### config.mk
export PLATFORM = ihp-sg13g2
export DESIGN_NAME = change_dispenser_flat
export DESIGN_NICKNAME = d
export VERILOG_FILES = /design/src/rtl/change_dispenser_if.sv /design/src/rtl/change_dispenser.sv /design/src/flat_wrapper.sv
export SDC_FILE = /design/constraint.sdc
export NUM_CORES = 1
export LEC_CHECK = 0
export ABC_CLOCK_PERIOD_IN_PS = 1800
export BUFFER_PORTS_ARGS = -buffer_cell sg13g2_buf_1
export CAP_MARGIN = 20
export CORE_ASPECT_RATIO = 2
export CORE_UTILIZATION = 40
export DETAILED_ROUTE_END_ITERATION = 16
export PLACE_DENSITY_LB_ADDON = 0.25
export SETUP_SLACK_MARGIN = 0.5
export SYNTH_ARGS = -nofsm -noshare
export SYNTH_HDL_FRONTEND = slang
export SYNTH_SLANG_ARGS = --single-unit
### constraint.sdc
create_clock -name clk -period 1.8 [get_ports clk]
set_input_delay 0.36 -clock clk [delete_from_list [all_inputs] [get_ports clk]]
set_output_delay 0.36 -clock clk [all_outputs]
set_load 0.02 [all_outputs]
### src/rtl/change_dispenser_if.sv
// Coin hopper handshake: four-phase request/acknowledge
// with the denomination to eject.
interface change_dispenser_if;
    logic       coinReq;
    logic [2:0] coinSel;
    logic       coinAck;

    modport master (
        output coinReq,
        output coinSel,
        input  coinAck
    );

    modport slave (
        input  coinReq,
        input  coinSel,
        output coinAck
    );
endinterface

### src/rtl/change_dispenser.sv
// Greedy change dispenser: ejects the largest affordable coin in stock,
// one four-phase hopper handshake per coin, with per-phase timeout.
module change_dispenser #(
    parameter int STOCK_INIT  = 20,
    parameter int ACK_TIMEOUT = 1000
) (
    input  logic                clk,
    input  logic                resetN,
    input  logic                start,
    input  logic [9:0]          amount,
    input  logic                restock,
    change_dispenser_if.master  hopper,
    output logic                busy,
    output logic                done,
    output logic                error,
    output logic [9:0]          remaining,
    output logic [6:0]          coinsOut
);

    localparam int CW = $clog2(ACK_TIMEOUT + 1);
    localparam logic [5:0] INIT = 6'(STOCK_INIT);
    localparam logic [CW-1:0] LAST = CW'(ACK_TIMEOUT - 1);

    typedef enum logic [2:0] {
        IDLE, PICK, REQ, RELEASE, FINISH, ERR
    } state_t;

    state_t        state;
    state_t        stateNext;
    logic [5:0]    stock [5];
    logic [CW-1:0] phaseCnt;
    logic [2:0]    sel;
    logic [2:0]    pickSel;
    logic          pickOk;
    logic          badAmount;
    logic          timeout;
    logic          errorQ;

    function automatic logic [9:0] coinValue(input logic [2:0] s);
        case (s)
            3'd0:    coinValue = 10'd5;
            3'd1:    coinValue = 10'd10;
            3'd2:    coinValue = 10'd25;
            3'd3:    coinValue = 10'd50;
            default: coinValue = 10'd100;
        endcase
    endfunction

    assign badAmount = (amount > 10'd500) || ((amount % 10'd5) != 10'd0);
    assign timeout   = (phaseCnt == LAST);

    // Ascending scan: the last hit is the largest usable denomination.
    always_comb begin
        pickOk  = 1'b0;
        pickSel = 3'd0;
        for (int i = 0; i < 5; i++) begin
            if (stock[i] != 6'd0 && coinValue(3'(i)) <= remaining) begin
                pickOk  = 1'b1;
                pickSel = 3'(i);
            end
        end
    end

    always_comb begin
        stateNext = state;
        unique case (state)
            IDLE: begin
                if (start)
                    stateNext = badAmount ? ERR : PICK;
            end
            PICK: begin
                if (remaining == 10'd0)
                    stateNext = FINISH;
                else if (pickOk)
                    stateNext = REQ;
                else
                    stateNext = ERR;
            end
            REQ: begin
                if (hopper.coinAck)
                    stateNext = RELEASE;
                else if (timeout)
                    stateNext = ERR;
            end
            RELEASE: begin
                if (!hopper.coinAck)
                    stateNext = PICK;
                else if (timeout)
                    stateNext = ERR;
            end
            FINISH:  stateNext = IDLE;
            ERR:     stateNext = IDLE;
            default: stateNext = IDLE;
        endcase
    end

    always_ff @(posedge clk or negedge resetN) begin
        if (!resetN)
            state <= IDLE;
        else
            state <= stateNext;
    end

    always_ff @(posedge clk or negedge resetN) begin
        if (!resetN) begin
            sel       <= 3'd0;
            errorQ    <= 1'b0;
            remaining <= 10'd0;
            coinsOut  <= 7'd0;
            phaseCnt  <= '0;
            for (int i = 0; i < 5; i++)
                stock[i] <= INIT;
        end else begin
            // Counter restarts whenever a handshake phase is (re)entered.
            if ((state == REQ || state == RELEASE) && stateNext == state)
                phaseCnt <= phaseCnt + 1'b1;
            else
                phaseCnt <= '0;

            if (stateNext == ERR)
                errorQ <= 1'b1;
            else if (state == IDLE && start)
                errorQ <= 1'b0;

            unique case (state)
                IDLE: begin
                    if (restock)
                        for (int i = 0; i < 5; i++)
                            stock[i] <= INIT;
                    if (start) begin
                        remaining <= amount;
                        coinsOut  <= 7'd0;
                    end
                end
                PICK: begin
                    if (pickOk && remaining != 10'd0)
                        sel <= pickSel;
                end
                REQ: begin
                    if (hopper.coinAck) begin
                        remaining  <= remaining - coinValue(sel);
                        stock[sel] <= stock[sel] - 6'd1;
                        coinsOut   <= coinsOut + 7'd1;
                    end
                end
                default: ;
            endcase
        end
    end

    assign hopper.coinReq = (state == REQ);
    assign hopper.coinSel = sel;
    assign busy  = (state != IDLE);
    assign done  = (state == FINISH) || (state == ERR);
    assign error = errorQ;

endmodule

### src/flat_wrapper.sv
// flat-port wrapper written by rule: the top's interface ports become plain ports
module change_dispenser_flat 
#(
    parameter int STOCK_INIT  = 20,
    parameter int ACK_TIMEOUT = 1000
)
  (clk, resetN, start, amount, restock, busy, done, error, remaining, coinsOut, hopper_coinReq, hopper_coinSel, hopper_coinAck);
  change_dispenser_if hopper_i ();
  input  logic clk;
  input  logic resetN;
  input  logic start;
  input  logic [9:0] amount;
  input  logic restock;
  output logic busy;
  output logic done;
  output logic error;
  output logic [9:0] remaining;
  output logic [6:0] coinsOut;
  output wire logic [$bits(hopper_i.coinReq)-1:0] hopper_coinReq;
  output wire logic [$bits(hopper_i.coinSel)-1:0] hopper_coinSel;
  input wire logic [$bits(hopper_i.coinAck)-1:0] hopper_coinAck;
  assign hopper_coinReq = hopper_i.coinReq;
  assign hopper_coinSel = hopper_i.coinSel;
  assign hopper_i.coinAck = hopper_coinAck;
  change_dispenser #(.STOCK_INIT(STOCK_INIT), .ACK_TIMEOUT(ACK_TIMEOUT)) u_core (.clk(clk), .resetN(resetN), .start(start), .amount(amount), .restock(restock), .hopper(hopper_i), .busy(busy), .done(done), .error(error), .remaining(remaining), .coinsOut(coinsOut));
endmodule
After elaboration in Yosys (flattened, before gate mapping)
Index checks and enable logic that the tools add are counted.
- add/sub/neg operators: 4
- divide/modulo/power cells: 1
- $lt $le $gt $ge: 8
- equal/unequal tests: 14
- multiplexer cells: 38
- bitwise gates (word level): 1
- reduce and logical (&&, ||, !) cells: 28
- operator list (kind ; count):
    2-to-1 mux 30 bit ; 2
    one-hot mux 30 bit (2 select lines) ; 1
    2-to-1 mux 10 bit ; 5
    bitwise mux 30 bit ; 1
    2-to-1 mux 3 bit ; 10
    nonzero test 6 bit ; 5
    one-hot mux 7 bit (4 select lines) ; 1
    one-hot mux 10 bit (2 select lines) ; 1
    nonzero test 10 bit ; 2
    binary-select mux 6 bit (select 3 bit) ; 1
    demux 6 bit (select 3 bit) ; 1
    2-to-1 mux 6 bit ; 3
    2-to-1 mux 7 bit ; 2
    one-hot mux 7 bit (2 select lines) ; 1
    equality test 3 x 2 -> 1 bit, second input constant ; 4
    one-hot mux 3 bit (4 select lines) ; 1
    adder 10 x 1 -> 10 bit, second input constant ; 1
    equality test 10 bit, second input constant ; 1
    > comparator 10 x 9 -> 1 bit, second input constant ; 1
    <= comparator 3 x 10 -> 1 bit, first input constant ; 1
    <= comparator 4 x 10 -> 1 bit, first input constant ; 1
    <= comparator 5 x 10 -> 1 bit, first input constant ; 1
    <= comparator 6 x 10 -> 1 bit, first input constant ; 1
    <= comparator 7 x 10 -> 1 bit, first input constant ; 1
    21 further kinds ; 45
- flip-flop bits (word level): 64
- input port bits: 15
- output and inout bits: 24
- logic and storage cells: 105

Longest topological paths before layout
Gate-level depths: netlist of the first run.
- depth in word-level cells: 13
- gate-level depth with buffers: 11
- depth with buffers taken out: 8

Least setup slack after synthesis of the first run
Ideal clock, no wire load.
- path type: input to register
- start: input amount[6]
- end: register u_core.errorQ, in the netlist u_core.error
- library setup time: 0.124 ns
- arrival: 1.501 ns
- data required time: 1.676 ns
- slack: 0.175 ns
- stages on the path: 10
- buffers on the path: 2
- cell sequence: buf_4 nor2b_1 buf_4 and2_1 nand3b_1 o21ai_1 a221oi_1 nor4_1 a221oi_1 or4_1
- longest elaborated chain between the ends: 8
- elaborated cells between the ends (all ways): 10
- classes of those cells: div: 1; order compare: 1; eq/ne: 1; mux: 4; reduce/logical: 3
- RTL lines (what ; line ; source):
    start, declared ; flat_wrapper.sv:12 ; input logic [9:0] amount;
    modulo 10 x 3 -> 10 bit ; change_dispenser.sv:49 ; assign badAmount = (amount > 10'd500) || ((amount % 10'd5) != 10'd0);
    nonzero test 10 bit ; change_dispenser.sv:49 ;
    logical OR 1 bit (*) ; change_dispenser.sv:49 ;
    2-to-1 mux 3 bit (*) ; change_dispenser.sv:69 ; stateNext = badAmount ? ERR : PICK;
    2-to-1 mux 3 bit (*) ; change_dispenser.sv:68 ; if (start)
    one-hot mux 3 bit (4 select lines) (*) ; change_dispenser.sv:66 ; unique case (state)
    equality test 3 bit (*) ; change_dispenser.sv:120 ; if (stateNext == ERR)
    2-to-1 mux 1 bit or nonzero test 2 bit (tied branches) ; - ;
    end signal, assigned ; change_dispenser.sv:107 ; errorQ <= 1'b0;
    end signal, assigned ; change_dispenser.sv:121 ; errorQ <= 1'b1;
    end signal, assigned ; change_dispenser.sv:123 ; errorQ <= 1'b0;
    end, declared ; change_dispenser.sv:37 ; logic errorQ;
Every way passes the cells marked *; elsewhere a longest branch is shown, timed or not.
A chain may end at the register's enable or synchronous reset.

Final worst setup path of the first run
- start: register u_core.sel[0], in the netlist u_core.hopper.coinSel[0]
- end: register u_core.stock[16] (netlist name)
- longest elaborated chain between the ends: 8
- elaborated cells between the ends (all ways): 13
- classes of those cells: add/sub: 1; order compare: 2; mux: 8; bitwise: 1; reduce/logical: 1
- RTL lines (what ; line ; source):
    start, declared ; change_dispenser.sv:32 ; logic [2:0] sel;
    start signal, assigned ; change_dispenser.sv:137 ; sel <= pickSel;
    NOT 3 -> 4 bit (not written as such) (*) ; change_dispenser.sv:142 ; stock[sel] <= stock[sel] - 6'd1;
    binary-select mux 6 bit (select 3 bit) (tied with other cells) ; change_dispenser.sv:142 ;
    2-to-1 mux 6 bit (not written as such) or logical AND 1 bit (tied branches) ; change_dispenser.sv:142 ;
    2-to-1 mux 6 bit (not written as such) ; change_dispenser.sv:142 ;
    subtractor 6 x 1 -> 6 bit or demux 6 bit (select 3 bit) (tied branches) ; change_dispenser.sv:142 ;
    bitwise mux 30 bit (*) ; change_dispenser.sv:142 ;
    2-to-1 mux 30 bit (*) ; change_dispenser.sv:140 ; if (hopper.coinAck) begin
    one-hot mux 30 bit (2 select lines) (*) ; change_dispenser.sv:125 ; unique case (state)
    end signal, assigned by index ; change_dispenser.sv:142 ;
    end, declared ; change_dispenser.sv:30 ; logic [5:0] stock [5];
Every way passes the cells marked *; elsewhere a longest branch is shown, timed or not. The select of a mux whose other input is x is not followed.

==> results by group, run 1 <==
CTS
  • CTS Buf Count: 17
  • Clk buf depth: 2
  • Clk root buf: buf_8
  • Worst skew pair latency: 0.30 ns
  • CTS tree: built
  • Htree depth: 4
  • Worst-path clk slew: 0.03 ns
  • Num Clock Sinks: 64

Finish
  • Final Net Count: 857
  • Post-route cell area: 0.0120 mm^2
  • Register Area: 0.00317 mm^2
  • Util after Layout: 0.551
  • Multi-input logic area: 0.00520 mm^2
  • Layout overhead on the synthesized area: 35.8%
  • Fill count: 1203
  • Antenna diode count: 0
  • Layout cell share with drive strength beyond 1: 0.206

Global route
  • Vias in the first global route: 5096
  • GRT Overall Usage: 0.0953
  • First-pass GRT wire length: 36300 um
  • Largest net degree at the start of global routing: 17
  • Antenna violations before repair: 0
  • GRT overflow: 0

Worst hold path
  • Worst hold start: u_core.phaseCnt[0]
  • Worst hold path class: reg2reg

Run status
  • Status: finished with violations
  • Failing checks: fanout limit

Timing
  • Layout Skew: 0.0140 ns
  • Least-Margin Pin Slew: 0.271 ns
  • Post-route clock period utilization: 0.853
  • Post-route worst setup slack: 0.265 ns
  • Final Max Tran Viols: 0
  • Setup violators final: 0
  • Final min period: 1.53 ns
  • Hold slack: 0.285 ns
  • Setup TNS: 0 ns
  • Max Freq: 651 MHz
  • Max-fanout violation count: 1
  • RSZ-0062 raised after global routing: yes
  • Slew margin rel.: 0.892
  • Fin. Hold Viols: 0

Floorplan
  • Die ar.: 0.0343 mm^2
  • Tapcells inserted: 0
  • Std-Cell Rows: 55
  • I/O Pins: 39
  • Core Footprint: 0.0218 mm^2
  • Die height: 245 um
  • Starting Density: 0.406
  • Chip width: 140 um

Place
  • Post-place setup slack: -0.0838 ns
  • Final HPWL from detailed placement: 18000 um
  • Placer Congestion: 0.599
  • Placed instance area: 0.00950 mm^2
  • Input/output buffers: 38

Yosys
  • Mapped Area: 0.00883 mm^2
  • Complex-gate fraction of the synthesized area: 0.183
  • Largest area contributor in the netlist: dfrbpq_1
  • Top_reg_cell synth: dfrbpq_1
  • Synth top area cells: dfrbpq_1 (36%), o21ai_1 (7.7%), nand2_1 (4.8%), mux2_1 (4.3%), a22oi_1 (3.7%)
  • Share of the synthesized area in the top cell type: 0.355
  • Distinct cells, synth: 39
  • Seq cells post-synth: 64
  • Simple-Gate Fraction of Synth Area: 0.285
  • Xor and xnor area share after synthesis: 0.0411
  • Post-synth net total: 644
  • Ys Warns: 1
  • Mux contribution to synthesized area: 0.0561
  • Syn Area/Cell: 14.0 um^2
  • Synth Instances: 629
  • Largest family of logic cells by synthesized area: simple AND/OR/NAND/NOR gates
  • Post-synthesis sequential area ratio: 0.355

Drt
  • Metal4 wire len: 3540 um
  • Routed Metal2 length: 13800 um
  • Detailed Route WL: 24700 um
  • Number of DRC markers in iteration 0: 614
  • Total vias in the final route: 5788
  • Max layer used: Metal5
  • DRT Pass-1 Iters: 5
  • Vias per std cell: 6.79
  • DR WL/cell: 29.0 um
  • DRC viols: 0
  • Antenna viol nets, final: 0
  • Wire length on Metal3: 7320 um

Flow run
  • Total of max-cap violations: 0

Setup path
  • Setup crit start kind: flip-flop
  • WP data required: 1.97 ns
  • WP data arrival: 1.71 ns
  • CP cell instances: buf_1 > buf_4 > mux4_1 > nand2_1 > o21ai_1 > nand4_1 > xor2_1 > nor2_2 > mux2_1
  • WS Path Type: reg2reg
  • CP Capture Type: flip-flop
  • CP peak stage delay: 0.23 ns
  • Crit path max-delay cell type: dfrbpq_2
  • Critical R2R Launch: u_core.hopper.coinSel[0]
  • Worst Path Max Fanout: 6
  • Worst setup path startpoint: u_core.hopper.coinSel[0]

Pwr
  • VDD IR max: 0.00799 V
  • PwrDens: 728 mW/mm^2
  • P_leak: 700 nW
worst paths after layout:
| check | to | slack (ns) | cells past startpoint |
|---|---|---|---|
| worst max-delay path | u_core.stock[16] | 0.27 | 9 |
| worst min-delay path | u_core.phaseCnt[0] | 0.28 | 1 |
| worst max register to register | u_core.stock[16] | 0.27 | 9 |
| worst min register to register | u_core.phaseCnt[0] | 0.28 | 1 |
| max in group asynchronous | u_core.remaining[3] | 0.95 | 3 |
| min in group asynchronous | u_core.stock[25] | 0.39 | 1 |
power breakdown:
part           total [mW]  switching [mW]  internal (mW)
Sequential           2.78           0.283           2.50
Clock                1.95           0.536           1.41
Combinational        4.00            2.13           1.87
Total                8.73            2.95           5.78
sequential cells by signal (all words and copies together) (netlist names):
register               count
u_core.coinsOut            7
u_core.remaining          10
u_core.stock              30
u_core.hopper.coinSel      3
u_core.state               3
u_core.error               1
u_core.phaseCnt           10
area by class of cell:
cell class                      instances  area share
Clock buffer                           30      0.0704
Sequential cell                        64       0.264
Multi-Input combinational cell        485       0.434
Timing Repair Buffer                  244       0.217
Inverter                               30      0.0150
cells in the final DEF (no fill, tap or decap), drive strengths merged, types with 4 or more instances in the layout:
master  instances
o21ai          75
and2           19
nor2b          21
and4            4
a21o           14
inv            30
a21oi          32
buf           274
a22oi          30
xor2           15
dfrbpq         64
nand2          60
or3             8
or2             9
a221oi         10
nand3          26
nand4          20
mux2           21
nand2b         16
nor3           20
and3            5
nor4           13
nor2           48
xnor2          10
metal layers:
metal / vias to the layer above / track usage
Metal2: 2619 / 0.289
Metal4: 12 / 0.0209
Metal1: 2719 / -
Metal3: 438 / 0.0956
Metal5: - / 0
what timing repair did:
action / CTS / global route
endpoints found under the setup margin: 57 / 63
hold buffers: 0 / 0
resized for setup: 97 / 48
setup buffers: 71 / 33
pin swaps: 46 / 43
critical path, delay by kind of cell (launching register included):
family,cells,cell delay [ns]
AND/OR/NAND/NOR,3,0.41
multiplexers,2,0.35
flip-flops,1,0.23
buffers and inverters,2,0.19
XOR/XNOR,1,0.16
AO/OA/AOI/OAI,1,0.08
through the flow:
stage          total power [mW]  instances
6_report                   8.73        853
5_1_grt                    9.16        853
4_1_cts                    8.25        820
3_5_place_dp               5.73        719
3_3_place_gp               5.67        719
2_1_floorplan              4.91        629
kinds of logic (layout without fill, tap and decap cells):
logic type / count (synthesis) / count (layout)
simple gates: 275 / 275
compound gates: 161 / 161
buf+inv: 80 / 304
xor+xnor: 25 / 25
flops: 64 / 64
mux: 24 / 24
cells in the mapped netlist (2+ instances only):
cell	count
and3_1	4
buf_4	7
and2_1	19
nor2_1	43
xnor2_1	10
a21o_1	14
a22oi_1	30
xor2_1	15
buf_1	28
mux2_1	21
nand3b_1	3
inv_2	2
nand2b_1	15
a221oi_1	10
nand3_1	26
nor2_2	5
mux4_1	3
dfrbpq_1	64
nor2b_2	4
o21ai_1	75
nor2b_1	17
or3_1	8
nand4_1	20
nand2_1	59
buf_2	10
buf_8	4
nor3_1	19
nor4_1	12
and4_1	4
or4_1	3
inv_1	28
or2_1	9
a21oi_1	32
No activity file was read; power rests on OpenSTA's default activity.
==> run 2, diff against run 1 <==
--- a/config.mk
+++ b/config.mk
@@ -6,11 +6,11 @@
 export NUM_CORES = 1
 export LEC_CHECK = 0
 export ABC_CLOCK_PERIOD_IN_PS = 1800
-export BUFFER_PORTS_ARGS = -buffer_cell sg13g2_buf_1
 export CAP_MARGIN = 20
 export CORE_ASPECT_RATIO = 2
 export CORE_UTILIZATION = 40
 export DETAILED_ROUTE_END_ITERATION = 16
+export DONT_BUFFER_PORTS = 1
 export PLACE_DENSITY_LB_ADDON = 0.25
 export SETUP_SLACK_MARGIN = 0.5
 export SYNTH_ARGS = -nofsm -noshare
==> run 2 against run 1 <==
Compared with the run above: highest routed layer unchanged; sequential share of layout area up 3.2 points; utilization down 6.2 points; combinational power down 8.5%; worst hold slack worse by 0.12 ns; critical endpoint is now u_core.remaining[5]; sequential power about the same; total power down 3.7%; global-route usage down 0.69 points; sequential cell count unchanged; the flow still finishes with violations (fanout limit); critical path type unchanged.
==> results by group, run 2 (same netlist as run 1, synthesis figures left out) <==
Setup path
  • WP data arrival: 1.79 ns (+0.08 ns)
  • R2R Setup Slk: 0.17 ns (-0.10 ns)
  • WP data required: 1.96 ns (about the same)
  • Worst Path Max Fanout: 8 (+2)
  • CP Capture Type: flip-flop
  • Path depth of the worst reg2reg path: 10 (+1)
  • Setup crit start kind: flip-flop
  • WS Path Type: reg2reg

Pwr
  • Switching pwr: 2.83 mW (-4.2%)
  • Comb power frac: 0.436 (-0.023)
  • Int Pwr: 5.57 mW (-3.5%)
  • Clock power share: 0.232 (+0.009)
  • Fraction of power spent switching nets: 0.337 (-0.00166)
  • Flop pwr share: 0.332 (+0.013)
  • Power Total: 8.40 mW (-3.7%)
  • PwrDens: 790 mW/mm^2 (+8.5%)
  • VDD IR max: 0.0190 V (+140%)
  • P_leak: 757 nW (+8.2%)

Finish
  • Final Net Count: 746 (-13%)
  • Largest Register: u_core.stock
  • Fill count: 1288 (+7.1%)
  • Layout cell share with drive strength beyond 1: 0.178 (-0.0284)
  • Commonest non-fill, non-tap cell in the layout: buf_1
  • Largest regs: u_core.stock (30), u_core.phaseCnt (10), u_core.remaining (10)
  • Most frequent cells in the layout: buf_1 (98), o21ai_1 (75), dfrbpq_1 (55), nand2_1 (45), nor2_1 (37)
  • Max reg flops: 30 (unchanged)
  • Post-route cell area: 0.0106 mm^2 (-11%)
  • Layout overhead on the synthesized area: 20.5%
  • Antenna diode count: 0 (unchanged)

Timing
  • Setup violators final: 0 (unchanged)
  • RSZ-0062 raised after global routing: yes
  • Max-fanout violation count: 1 (unchanged)
  • Final Max Tran Viols: 0 (unchanged)
  • Max Freq: 612 MHz (-6.1%)
  • Fin. Hold Viols: 0 (unchanged)
  • Final min period: 1.63 ns (+0.0996 ns)
  • Least-Margin Pin Slew: 0.318 ns (+0.0464 ns)
  • Layout Skew: 0.00980 ns (-0.00420 ns)
  • Slew margin rel.: 0.873 (-0.0185)
  • Post-route clock period utilization: 0.908 (+0.0553)
  • Setup TNS: 0 ns (unchanged)

Global route
  • First-pass GRT wire length: 33600 um (-7.3%)
  • Vias in the first global route: 4676 (-8.2%)
  • GRT overflow: 0 (unchanged)
  • GRT Overall Usage: 0.0883 (-0.00694)
  • Largest net degree at the start of global routing: 65 (+48)
  • Antenna violations before repair: 0 (unchanged)

Drt
  • Wire length on Metal3: 7130 um (-2.5%)
  • Antenna viol nets, final: 0 (unchanged)
  • Metal4 wire len: 2490 um (-30%)
  • Vias per std cell: 7.07 (+4.2%)
  • Routed Metal2 length: 12700 um (-8.0%)
  • DR WL/cell: 30.1 um (+4.0%)
  • Total vias in the final route: 5248 (-9.3%)
  • Number of DRC markers in iteration 0: 435 (-29%)
  • DRT Pass-1 Iters: 5 (unchanged)
  • DRC viols: 0 (unchanged)
  • Detailed Route WL: 22400 um (-9.5%)

CTS
  • Num Clock Sinks: 64 (unchanged)
  • Worst skew pair latency: 0.30 ns (about the same)
  • CTS tree: built
  • Htree depth: 4 (unchanged)
  • Worst-path clk slew: 0.03 ns (about the same)
  • Clk buf depth: 2 (unchanged)
  • Clk root buf: buf_8
  • CTS Buf Count: 17 (unchanged)
  • Post-CTS Hold Fix Bufs: 0 (unchanged)

Floorplan
  • Tapcells inserted: 0 (unchanged)
  • I/O Pins: 39 (unchanged)
  • Core Footprint: 0.0218 mm^2 (unchanged)
  • Chip width: 140 um (unchanged)
  • Starting Density: 0.406 (unchanged)
  • Std-Cell Rows: 55 (unchanged)
  • Die height: 245 um (unchanged)
  • Die ar.: 0.0343 mm^2 (unchanged)

Run status
  • Status: finished with violations
  • Failing checks: fanout limit

Flow run
  • Total of max-cap violations: 0 (unchanged)

Place
  • Input/output buffers: 0 (-100%)
  • Placed instance area: 0.00880 mm^2 (-7.3%)
  • Placer Congestion: 0.557 (-7.0%)
  • Final HPWL from detailed placement: 16500 um (-8.1%)

Worst hold path
  • Worst hold path class: in2async
## run 2: worst paths after layout
kind                                  endpoint                 from
max                        u_core.remaining[5]  u_core.remaining[0]
min                           u_core.stock[21]               resetN
max reg2reg                u_core.remaining[5]  u_core.remaining[0]
min reg2reg                 u_core.phaseCnt[0]   u_core.phaseCnt[0]
max in group asynchronous  u_core.remaining[3]               resetN
min in group clk           u_core.remaining[1]            amount[1]
## run 2: through the flow
step	worst slack [ns]	hold WS, ns	utilization	cells
finish	0.165	0.169	0.489	742
global placement	0.0581	0.280	0.405	635
CTS	0.218	0.189	0.466	708
global route	0.0592	0.164	0.489	742
floorplan	0.203	0.267	-	629
detailed placement	0.00254	0.290	0.405	635
## run 2: worst max-delay path, cell delays in order, from the launching register on
cell and delay [ns]:
dfrbpq_2 0.27, nor2b_2 0.15, o21ai_1 0.10, a22oi_1 0.15, buf_2 0.15, buf_1 0.08
o21ai_1 0.06, nor2b_1 0.09, a221oi_1 0.20, mux2_1 0.15, nand4_1 0.10
## run 2: cell type report
| class | instances | area (um^2) | share of cell area |
|---|---|---|---|
| multi-input cells | 485 | 5160 | 0.485 |
| flip-flops and latches | 64 | 3150 | 0.296 |
| repair buffers | 133 | 1300 | 0.122 |
| clock buffers | 30 | 844 | 0.0793 |
| inverters | 30 | 185 | 0.0174 |
## run 2: per-layer routing
metal,GRT usage,share of wire,up-vias
Metal1,-,-,2497
Metal2,0.268,0.57,2402
Metal3,0.0964,0.32,343
Metal4,0.00881,0.11,6
Metal5,0,0.00054,-
## run 2: repair_timing
action / CTS / global route
pin swaps: 29 / 37
endpoints found under the setup margin: 56 / 60
cloned: 0 / 0
setup buffers: 43 / 34
resized for setup: 45 / 38
## run 2: power by group through the flow
stage | clock network, mW | logic, mW | registers [mW]
after CTS | 1.98 | 3.19 | 2.80
after floorplan | 0 | 2.18 | 2.73
after detailed placement | 0 | 2.80 | 2.80
final | 1.95 | 3.66 | 2.79
after global placement | 0 | 2.75 | 2.80
after global routing | 2.05 | 3.98 | 2.83
